===== src/rtl/rs232_pkg.sv =====
// rs232_pkg: byte width and frame FSM state encoding shared by the RS-232 receive blocks and benches.
package rs232_pkg;
    localparam int RS232_BYTE_W = 8;
    typedef enum logic [2:0] {
        IDLE      = 3'd0,
        WAIT_ADDR = 3'd1,
        WAIT_DATA = 3'd2,
        WAIT_SUM  = 3'd3,
        DONE      = 3'd4,
        ERROR     = 3'd5
    } state_t;
endpackage


===== src/rtl/rs232_timeout_cnt.sv =====
// rs232_timeout_cnt: inter-byte idle counter; expired while the count sits at TIMEOUT_CYCLES-1.
module rs232_timeout_cnt #(
    parameter int TIMEOUT_CYCLES = 50000
) (
    input  logic CLK_50MHZ,
    input  logic RST,
    input  logic clr,
    input  logic en,
    output logic expired
);
    localparam int W = $clog2(TIMEOUT_CYCLES);
    localparam logic [W-1:0] LAST = W'(TIMEOUT_CYCLES - 1);
    logic [W-1:0] cnt;
    assign expired = cnt == LAST;
    // saturates at the terminal count so expired stays asserted until cleared
    always_ff @(posedge CLK_50MHZ or posedge RST) begin
        if (RST) cnt <= '0;
        else cnt <= clr ? '0 : (en && !expired) ? cnt + W'(1) : cnt;
    end
endmodule


===== src/rtl/rs232_frame_fsm.sv =====
// rs232_frame_fsm: assembles address + data (+ optional checksum) frames from UART byte strobes
// and issues a one-cycle write strobe or error strobe per frame.
module rs232_frame_fsm
    import rs232_pkg::*;
#(
    parameter int DATA_BYTES     = 1,
    parameter int CHECKSUM_EN    = 0,
    parameter int TIMEOUT_CYCLES = 50000
) (
    input  logic                                CLK_50MHZ,
    input  logic                                RST,
    input  logic                                RX_DONE,
    input  logic [RS232_BYTE_W-1:0]             RX_DATA,
    output logic                                WR_EN,
    output logic [RS232_BYTE_W-1:0]             WR_ADDR,
    output logic [RS232_BYTE_W*DATA_BYTES-1:0]  WR_DATA,
    output logic                                ERR,
    output logic                                BUSY,
    output logic [2:0]                          state
);
    localparam int DW = RS232_BYTE_W * DATA_BYTES;
    localparam int CW = DATA_BYTES > 1 ? $clog2(DATA_BYTES) : 1;
    localparam logic [CW-1:0] LAST = CW'(DATA_BYTES - 1);
    state_t st;
    logic [RS232_BYTE_W-1:0] sh_addr, sum;
    logic [DW-1:0] sh_data, nxt_data;
    logic [CW-1:0] cnt;
    logic active, tmo;
    assign state = st;
    assign active = st == WAIT_DATA || st == WAIT_SUM;
    assign nxt_data = (sh_data << RS232_BYTE_W) | DW'(RX_DATA);
    rs232_timeout_cnt #(.TIMEOUT_CYCLES(TIMEOUT_CYCLES)) u_tmo (
        .CLK_50MHZ(CLK_50MHZ),
        .RST(RST),
        .clr(RX_DONE || !active),
        .en(active),
        .expired(tmo)
    );
    always_ff @(posedge CLK_50MHZ or posedge RST) begin
        if (RST) begin
            st      <= IDLE;
            WR_EN   <= 1'b0;
            ERR     <= 1'b0;
            BUSY    <= 1'b0;
            WR_ADDR <= '0;
            WR_DATA <= '0;
            sh_addr <= '0;
            sh_data <= '0;
            sum     <= '0;
            cnt     <= '0;
        end else begin
            WR_EN <= 1'b0;
            ERR   <= 1'b0;
            case (st)
                IDLE: st <= WAIT_ADDR;
                WAIT_ADDR: if (RX_DONE) begin
                    sh_addr <= RX_DATA;
                    sum     <= RX_DATA;
                    cnt     <= '0;
                    BUSY    <= 1'b1;
                    st      <= WAIT_DATA;
                end
                // a byte arriving on the terminal count cycle takes priority over the timeout
                WAIT_DATA: if (RX_DONE) begin
                    sh_data <= nxt_data;
                    sum     <= sum + RX_DATA;
                    cnt     <= cnt + CW'(1);
                    if (cnt == LAST) begin
                        if (CHECKSUM_EN != 0) st <= WAIT_SUM;
                        else begin
                            st      <= DONE;
                            BUSY    <= 1'b0;
                            WR_EN   <= 1'b1;
                            WR_ADDR <= sh_addr;
                            WR_DATA <= nxt_data;
                        end
                    end
                end else if (tmo) begin
                    st   <= ERROR;
                    ERR  <= 1'b1;
                    BUSY <= 1'b0;
                end
                WAIT_SUM: if (RX_DONE) begin
                    BUSY <= 1'b0;
                    if (RX_DATA == sum) begin
                        st      <= DONE;
                        WR_EN   <= 1'b1;
                        WR_ADDR <= sh_addr;
                        WR_DATA <= sh_data;
                    end else begin
                        st  <= ERROR;
                        ERR <= 1'b1;
                    end
                end else if (tmo) begin
                    st   <= ERROR;
                    ERR  <= 1'b1;
                    BUSY <= 1'b0;
                end
                DONE, ERROR: st <= WAIT_ADDR;
                default: begin
                    st   <= IDLE;
                    BUSY <= 1'b0;
                end
            endcase
        end
    end
endmodule


===== config.mk =====
export PLATFORM = asap7
export DESIGN_NAME = rs232_frame_fsm
export DESIGN_NICKNAME = d
export VERILOG_FILES = /design/src/rtl/rs232_pkg.sv /design/src/rtl/rs232_timeout_cnt.sv /design/src/rtl/rs232_frame_fsm.sv
export SDC_FILE = /design/constraint.sdc
export NUM_CORES = 1
export LEC_CHECK = 0
export BUFFER_PORTS_ARGS = -buffer_cell BUFx2_ASAP7_75t_R
export CAP_MARGIN = 25
export CORE_MARGIN = 2
export CORE_UTILIZATION = 54
export CORNER = TC
export DETAILED_ROUTE_END_ITERATION = 6
export MAX_ROUTING_LAYER = M5
export PLACE_DENSITY = 0.78
export SETUP_SLACK_MARGIN = 15.0
export SYNTH_ARGS = -nofsm -noshare
export SYNTH_HDL_FRONTEND = slang
export SYNTH_SLANG_ARGS = --single-unit

===== constraint.sdc =====
# times in ps, capacitances in fF
create_clock -name CLK_50MHZ -period 380 [get_ports CLK_50MHZ]
set_clock_uncertainty 20 [all_clocks]
set_input_delay 38 -clock CLK_50MHZ [delete_from_list [all_inputs] [get_ports CLK_50MHZ]]
set_output_delay 38 -clock CLK_50MHZ [all_outputs]
set_load 2 [all_outputs]

==> results.json, run 1 <==
{
  "fmax_mhz": 2780,
  "vias_per_cell": 6.66,
  "synthAdderAreaFrac_pct": 1.66,
  "worst_r2r_startpoint": "sum[0]",
  "finalHoldViolCount": 0,
  "fin_crit_ps": 359,
  "setup_viol": 0,
  "clk_path_buf_depth": 2,
  "min_from": "RX_DATA[7]",
  "synth_comb_area_leader": "simple AND/OR/NAND/NOR gates",
  "synth.distinct_cells": 41,
  "insertion_delay_ps": 64,
  "n_antenna_cell": 0,
  "min_path_type": "in2reg",
  "dieArea_um2": 190,
  "wirelength_um": 973,
  "critPathKind": "reg2reg",
  "async_flop_share_pct": 100,
  "fp-row-count": 35,
  "num-nets-final": 495,
  "firstDrtPassIters": 4,
  "core_area_um2": 91.9,
  "drc": 0,
  "ys.flop_type": "DFFASRHQNx1",
  "synth-simple-area-share_pct": 22.7,
  "num_vias": 3715,
  "final_util_pct": 67.3,
  "cts_tree": "built",
  "grt_pass1_wl_mm": 1.62,
  "first_iter_violations": 167,
  "tightest_slew_ps": 199,
  "synth-seq-cells": 63,
  "dpl.hpwl_um": 685,
  "grtUsageTotal_pct": 8.25,
  "setup.worst_path.start": "sum[0]",
  "ys_top_cells_by_count": "DFFASRHQNx1 (63), NAND2x1 (48), INVx1 (42), OA21x2 (31), AND3x1 (25)",
  "initial_core_util_pct": 56.3,
  "fillCellCount": 498,
  "die_h_um": 13.8,
  "overflow": 0,
  "cts.htree.levels": 3,
  "grt_pass1_vias": 3425,
  "die_w_um": 13.8,
  "ir_worst_vdd_mv": 5.02,
  "drtAntennaViolNets": 0,
  "globalplace.congestion": 0.598,
  "worstPathRequired_ps": 406,
  "maxSlewHeadroom_pct": 37.9,
  "cp_data_arrival_time_ps": 386,
  "p_leak_uw": 0.0428,
  "yosysMostFrequentCell": "DFFASRHQNx1",
  "path_max_fanout": 4,
  "grt_max_degree": 64,
  "status": "complete, no violations",
  "crit_path_end_kind": "flip-flop",
  "finalMaxSlewViolations": 0,
  "synthCells": 363,
  "ys_seq_area_share_pct": 46.2,
  "worst-r2r-setup-slack_ps": 21,
  "syn-mean-instance-area_um2": 0.143,
  "power.density_nw_per_um2": 14800,
  "synth_top_cells_by_area": "DFFASRHQNx1 (46%), NAND2x1 (8.1%), OA21x2 (6.1%)",
  "wire_per_inst_um": 1.74,
  "area_growth_pct": 19.6,
  "fin_tns_setup_ps": 0,
  "synth_compound_gate_area_share_pct": 18.6,
  "synthXorXnorAreaFrac_pct": 3.75,
  "clk_pin_slew_ps": 34,
  "yosysTopAreaCell": "DFFASRHQNx1",
  "yosys_warnings": 1,
  "drive_gt1_share_pct": 34.4,
  "period_share_pct": 94.6,
  "syn_area_um2": 51.7,
  "portBuffers": 32,
  "maxCapViolations": 0,
  "synth_top_cell_area_share_pct": 46.2,
  "ios": 33,
  "cts.sinks": 63,
  "cts-root-buf": "BUFx2",
  "grt_setup_unrepaired": "yes",
  "cts_buffers": 9,
  "cp-start-kind": "flip-flop"
}
[flip-flops by register name, summed over array words and instances, names as in the netlist]
name and flops:
cnt 1, state 3, u_tmo.cnt 16, sum 8
BUSY 1, WR_EN 1, WR_DATA 8, sh_addr 8
ERR 1, WR_ADDR 8, sh_data 8
[cell families (layout without fill, tap and decap cells)]
kind of cell / count (synthesis) / after routing
DFF: 63 / 63
adders and majority gates: 6 / 6
AOI/OAI and AO/OA: 86 / 86
other: 1 / 63
xor gates and xnor gates: 12 / 12
and+or+nand+nor: 128 / 128
buffers and inverters: 67 / 130
[final timing paths]
path | end | cells past startpoint
max in group asynchronous | WR_DATA[3] | 3
setup reg to reg | sum[6] | 10
hold / removal | sh_data[7] | 3
min in group asynchronous | WR_DATA[0] | 3
setup / recovery | sum[6] | 10
hold reg to reg | sh_addr[7] | 1
[what timing repair did]
item	in CTS	in global routing
hold buffers	7	3
hold endpoints to repair	16	5
endpoints found under the setup margin	1	5
resized for setup	0	1
pin swaps	0	1
setup buffers	1	5
cloned	0	0
[metrics by stage]
stage	hold WS [ps]	power [uW]	instances	setup slack (ps)	instance area (um^2)
floorplan	28.7	706	425	-7.71	54.4
global placement	39.4	778	526	30.2	59.0
detailed placement	39.8	785	526	23.9	59.0
CTS	0.0215	913	550	18.5	61.1
global route	0.821	956	558	9.81	61.8
finish	3.36	918	558	20.6	61.8
[per-layer routing]
layer | up-vias | routed length (um) | track usage [%]
M5 | 0 | 20 | 1.43
M6 | 0 | 0 | -
M3 | 208 | 467 | 12.2
M1 | 1399 | - | -
M7 | - | 0 | -
M4 | 24 | 99 | 2.26
M2 | 2084 | 385 | 15.0
[layout by cell type, fill, tap and decap left out, drive strengths merged, types with 2 or more instances in the layout]
master,Yosys,routed
AND2,10,10
AND3,25,25
AND4,5,5
AO21,22,22
AOI21,3,3
AOI211,2,2
AOI22,2,2
BUF,22,83
DFFASRHQN,63,63
INV,45,47
MAJ,5,5
NAND2,48,48
NOR2,7,7
OA21,31,31
OA211,12,12
OAI21,4,4
OAI22,2,2
OR2,5,5
OR3,12,12
OR4,11,11
OR5,3,3
TIEHI,1,63
XNOR2,9,9
XOR2,3,3
[power breakdown]
group	total [uW]	switching [uW]	internal, uW
clock network	129	69.9	59.3
registers	328	51.7	276
logic	461	232	229
total	918	354	564
[critical path, cell delays in order (launching register included)]
cell and delay [ps]:
DFFASRHQNx1 74, INVx2 16, AND2x2 24, FAx1 31
INVx1 24, MAJx2 34, MAJx2 33, MAJx2 30
AOI21x1 16, OA21x2 24, OR4x1 15
[layout make-up]
type / instances / area [um^2] / area share [%]
well taps: 70 / 2.04 / 3.30
tie cells: 63 / 2.76 / 4.46
inverters: 45 / 2.06 / 3.32
flip-flops and latches: 63 / 23.9 / 38.6
multi-input cells: 232 / 24.1 / 39.0
clock inverters: 2 / 0.146 / 0.236
repair buffers: 69 / 5.48 / 8.86
clock buffers: 14 / 1.36 / 2.19
(Power assumes the default switching activity.)
==> run 2: changes to the inputs <==
- CORE_UTILIZATION: 54 -> 65
- PLACE_DENSITY: 0.78 -> 0.84
- clock period: 380 -> 450 ps (I/O delays scaled with it)
==> run 2 against run 1 <==
Effect of this change:
- critical path depth shrank 3
- register-to-register slack better by 20 ps
- flip-flop and latch count stayed put
- critical path type unchanged
- largest cell class unchanged
==> results.json, run 2 (synthesis results as in run 1) <==
{
  "regMostFlops": "u_tmo.cnt",
  "die_h_um": 12.9,
  "grt_max_degree": 64,
  "drc": 0,
  "core_area_um2": 76.5,
  "power.internal_uw": 465,
  "finalMaxSlewViolations": 0,
  "min_path_type": "in2reg",
  "worst_slack_ps": 40.5,
  "first_iter_violations": 116,
  "ff_latch_area_um2": 23.9,
  "portBuffers": 32,
  "maxSlewHeadroom_pct": 16.6,
  "grt_setup_unrepaired": "no",
  "grtUsageTotal_pct": 8.95,
  "clk_path_buf_depth": 2,
  "ios": 33,
  "clockPowerShare_pct": 14.6,
  "finalHoldViolCount": 0,
  "fin_tns_setup_ps": 0,
  "drive_gt1_share_pct": 31.0,
  "post-cts-setup-buffers": 0,
  "fp-row-count": 32,
  "die_w_um": 12.9,
  "grt_use_m2_pct": 16.5,
  "grt_pass1_wl_mm": 1.51,
  "drt-m2-wl_um": 345,
  "globalplace.congestion": 0.588,
  "dpl.hpwl_um": 657,
  "power.density_nw_per_um2": 12700,
  "grt_pass1_vias": 3188,
  "clk_pin_slew_ps": 30,
  "fmax_mhz": 2440,
  "comb_power_share_pct": 47.8,
  "num_vias": 3516,
  "switchingPower_uw": 293,
  "path_max_fanout": 6,
  "maxCapViolations": 0,
  "multi_input_area_um2": 24.1,
  "seq_power_share_pct": 37.6,
  "cts_resized": 0,
  "overflow": 0,
  "final_cell_mix": "DFFASRHQNx1 (63), TIEHIx1 (63), BUFx2 (50)",
  "fillCellCount": 396,
  "wire_per_inst_um": 1.74,
  "grtUsagem3_pct": 13.2,
  "num-nets-final": 473,
  "wirelength_um": 920,
  "worstPathRequired_ps": 476,
  "final_util_pct": 78.0,
  "wl_m3_um": 447,
  "initial_core_util_pct": 67.6,
  "p_leak_uw": 0.0394,
  "fin_crit_ps": 409,
  "swShare_pct": 38.6,
  "ir_worst_vdd_mv": 3.26,
  "holdWs_ps": 10.8,
  "wl_m4_um": 102,
  "dieArea_um2": 167,
  "critPathKind": "reg2reg",
  "pre_cts_ws_ps": 48.7,
  "cp_data_arrival_time_ps": 435,
  "largest_reg_flops": 16,
  "grtUsagem4_pct": 1.91,
  "cts.htree.levels": 3,
  "firstDrtPassIters": 4,
  "insertion_delay_ps": 62,
  "cts-root-buf": "BUFx2",
  "crit_path_end_kind": "flip-flop",
  "n_antenna_cell": 0,
  "cts_tree": "built",
  "area_growth_pct": 15.4,
  "cp-start-kind": "flip-flop",
  "vias_per_cell": 6.65,
  "gr-max-usage-layer": "M2",
  "place_area_um2": 57.5,
  "drtAntennaViolNets": 0,
  "period_share_pct": 91.0,
  "fin_area_um2": 59.7,
  "setup_viol": 0,
  "cts_buffers": 9,
  "status": "complete, no violations",
  "cts.sinks": 63,
  "tightest_slew_ps": 267
}
==> run 2: cell count changes in the layout (fill, tap and decap cells not counted), sizes merged <==
| cell | previous run | this run |
|---|---|---|
| BUF | 83 | 60 |
==> run 2: layout make-up <==
type / count / share of cell area, %
Clock buffer: 13 / 2.32
Clock inverter: 2 / 0.244
Inverter: 45 / 3.42
Multi-Input combinational cell: 232 / 40.4
Sequential cell: 63 / 40.0
Tap cell: 64 / 3.12
Tie cell: 63 / 4.61
Timing Repair Buffer: 47 / 5.88
==> run 2: power groups by stage <==
| stage | Sequential (uW) | Clock, uW | Combinational [uW] |
|---|---|---|---|
| floorplan | 275 | 0 | 321 |
| finish | 285 | 111 | 362 |
| global route | 289 | 117 | 381 |
| CTS | 285 | 111 | 364 |
| global placement | 289 | 0 | 355 |
| detailed placement | 290 | 0 | 361 |
==> run 2: path summary, 6_finish.rpt <==
check                              from       endpoint  slack (ps)  depth (start not counted)
max                        u_tmo.cnt[0]  u_tmo.cnt[15]          41                          7
min                          RX_DATA[7]     sh_data[7]          11                          3
max reg2reg                u_tmo.cnt[0]  u_tmo.cnt[15]          41                          7
min reg2reg                  sh_addr[7]     sh_addr[7]          38                          1
max in group asynchronous           RST            cnt         334                          2
min in group asynchronous           RST     WR_DATA[0]          25                          2
==> run 2: worst max-delay path, cell delays in order (launching register included) <==
cell and delay, ps:
DFFASRHQNx1 84, OR5x1 63, OR4x1 57, OR5x1 63, OR3x1 40, OR2x2 30, XNOR2x1 14, AND2x4 21
==> run 2: per-layer routing <==
metal | up-vias | share of wire (%)
M2 | 1937 | 38
M1 | 1355 | -
M3 | 195 | 49
M6 | 0 | 0
M4 | 29 | 11
M5 | 0 | 2.6
M7 | - | 0
==> run 2: timing repair <==
action                                  CTS  global route
hold buffers                              8             1
endpoints found under the setup margin    0             0
endpoints found under the hold margin    13             2
==> run 2: through the flow <==
step	total power, uW	cells
finish	758	529
global placement	644	505
detailed placement	650	505
global route	787	529
floorplan	596	425
CTS	759	528
==> run 3: changes to the inputs <==
- REMOVE_ABC_BUFFERS: default -> 1
==> run 3 against run 2 <==
Effect of this change:
- the flow now finishes with violations (negative hold slack)
- non-clock buffer count rose by 1
- sequential share of layout area is essentially flat
- die area stayed put
- via count rose by 1.0%
- flip-flop and latch count unchanged
- critical path depth unchanged
- sequential power barely moved
- global-route usage rose by 0.21 points
- cell count increased by 0.38%
- setup slack worse by 1.8 ps
- first-iteration DRC count did not move
- utilization about the same
- critical path type unchanged
- largest cell class unchanged
==> results.json, run 3 (synthesis results as in run 1) <==
{
  "status": "finished, violations left",
  "violations": "negative hold slack",
  "insertion_delay_ps": 66,
  "drtAntennaViolNets": 0,
  "tightest_slew_ps": 131,
  "pre_cts_ws_ps": 46.4,
  "grt_max_degree": 35,
  "drive_gt1_share_pct": 31.3,
  "die_w_um": 12.9,
  "min_path_type": "in2async",
  "wire_per_inst_um": 1.76,
  "initial_core_util_pct": 67.6,
  "crit_path_end_kind": "flip-flop",
  "cp-start-kind": "flip-flop",
  "power.internal_uw": 454,
  "rr_endpoint": "u_tmo.cnt[15]",
  "setup_viol": 0,
  "crit_top_cell": "OR5x1",
  "area_growth_pct": 15.4,
  "clk_path_buf_depth": 2,
  "final_cell_mix": "DFFASRHQNx1 (63), TIEHIx1 (63), BUFx2 (52)",
  "cp_slowest_cell": "DFFASRHQNx1",
  "core_area_um2": 76.5,
  "dieArea_um2": 167,
  "comb_power_share_pct": 48.1,
  "maxCapViolations": 0,
  "clk_pin_slew_ps": 36,
  "dpl.hpwl_um": 691,
  "ir_worst_vdd_mv": 3.39,
  "path_cells": "OR5x1 -> OR4x1 -> OR5x1 -> OR3x1 -> OR2x2 -> XNOR2x1 -> AND2x4",
  "worstPathRequired_ps": 480,
  "finalMaxSlewViolations": 0,
  "fmax_mhz": 2430,
  "cts_buffers": 9,
  "fp-row-count": 32,
  "holdWs_ps": -2.43,
  "cts.htree.levels": 3,
  "place_inst": 505,
  "cts_tree": "built",
  "worst-r2r-setup-slack_ps": 39,
  "reg2reg_depth": 7,
  "grt_setup_unrepaired": "no",
  "cp_slowest_stage_delay_ps": 85,
  "vias_per_cell": 6.69,
  "die_h_um": 12.9,
  "overflow": 0,
  "portBuffers": 32,
  "drc": 0,
  "setup.worst_path.start": "u_tmo.cnt[0]",
  "fin_crit_ps": 411,
  "ios": 33,
  "power.density_nw_per_um2": 12600,
  "finalHoldViolCount": 9,
  "fin_tns_setup_ps": 0,
  "multi_input_area_um2": 24.1,
  "ff_latch_area_um2": 23.9,
  "first_iter_violations": 116,
  "path_max_fanout": 6,
  "fillCellCount": 381,
  "cts_resized": 0,
  "seq_power_share_pct": 37.9,
  "num-nets-final": 474,
  "num_vias": 3551,
  "firstDrtPassIters": 2,
  "cts.sinks": 63,
  "maxSlewHeadroom_pct": 58.9,
  "grt_pass1_vias": 3276,
  "period_share_pct": 91.4,
  "clockPowerShare_pct": 14.0,
  "power_uw": 753,
  "worst_r2r_startpoint": "u_tmo.cnt[0]",
  "swShare_pct": 39.8,
  "grtUsageTotal_pct": 9.16,
  "grt_pass1_wl_mm": 1.54,
  "critPathKind": "reg2reg",
  "cts-root-buf": "BUFx2",
  "cp_data_arrival_time_ps": 441,
  "worst_slack_ps": 38.7,
  "globalplace.congestion": 0.620,
  "switchingPower_uw": 300,
  "wirelength_um": 935,
  "regMostFlops": "u_tmo.cnt",
  "largest_reg_flops": 16,
  "fin_cells": 531,
  "p_leak_uw": 0.0392,
  "n_antenna_cell": 0
}
## run 3: changes by cell type in the layout (fill, tap and decap cells not counted)
cell	delta
BUFx2	+2
BUFx8	-2
INVx4	+1
INVx5	+1
## run 3: worst max path at each step
stage	end	slack (ps)	depth (start not counted)
2_1_floorplan	WR_DATA[0]	18	6
3_3_place_gp	u_tmo.cnt[15]	54	7
3_5_place_dp	u_tmo.cnt[15]	46	7
4_1_cts	u_tmo.cnt[15]	40	7
5_1_grt	u_tmo.cnt[15]	29	7
6_report	u_tmo.cnt[15]	39	7
## run 3: layout make-up
cell class,instances,share of cell area [%]
multi-input combinational,232,40.4
sequential,63,40.0
timing repair buffer,48,6.01
tie,63,4.62
inverter,45,3.42
tap,64,3.13
clock buffer,12,1.86
clock inverter,4,0.562
## run 3: through the flow
step                      cell area, um^2  hold WS [ps]  util [%]
after floorplan                      52.8          33.5         -
after global placement               57.5          38.9      75.2
after detailed placement             57.5          41.0      75.2
after CTS                            59.7         0.488      78.0
after global routing                 59.7         0.323      78.0
final                                59.7         -2.43      78.0
## run 3: power groups by stage
stage          combinational [uW]  clock [uW]  sequential, uW
2_1_floorplan                 294           0             284
4_1_cts                       364         106             285
3_3_place_gp                  355           0             288
5_1_grt                       381         111             290
3_5_place_dp                  361           0             290
6_report                      363         105             285
## run 3: timing repair
item,CTS,global route
hold buffers,10,0
endpoints found under the setup margin,0,0
hold endpoints to repair,49,0
setup buffers,0,0
## run 3: critical path: cells and delay by family (launching register included)
kind	cells	cell delay, ps
XOR/XNOR	1	14
flip-flops	1	85
AND/OR/NAND/NOR	6	277
## run 3: layer usage
layer,wire [um],track usage (%)
M7,0,-
M6,0,-
M5,22,1.89
M4,106,2.46
M3,472,14.2
M2,333,15.7
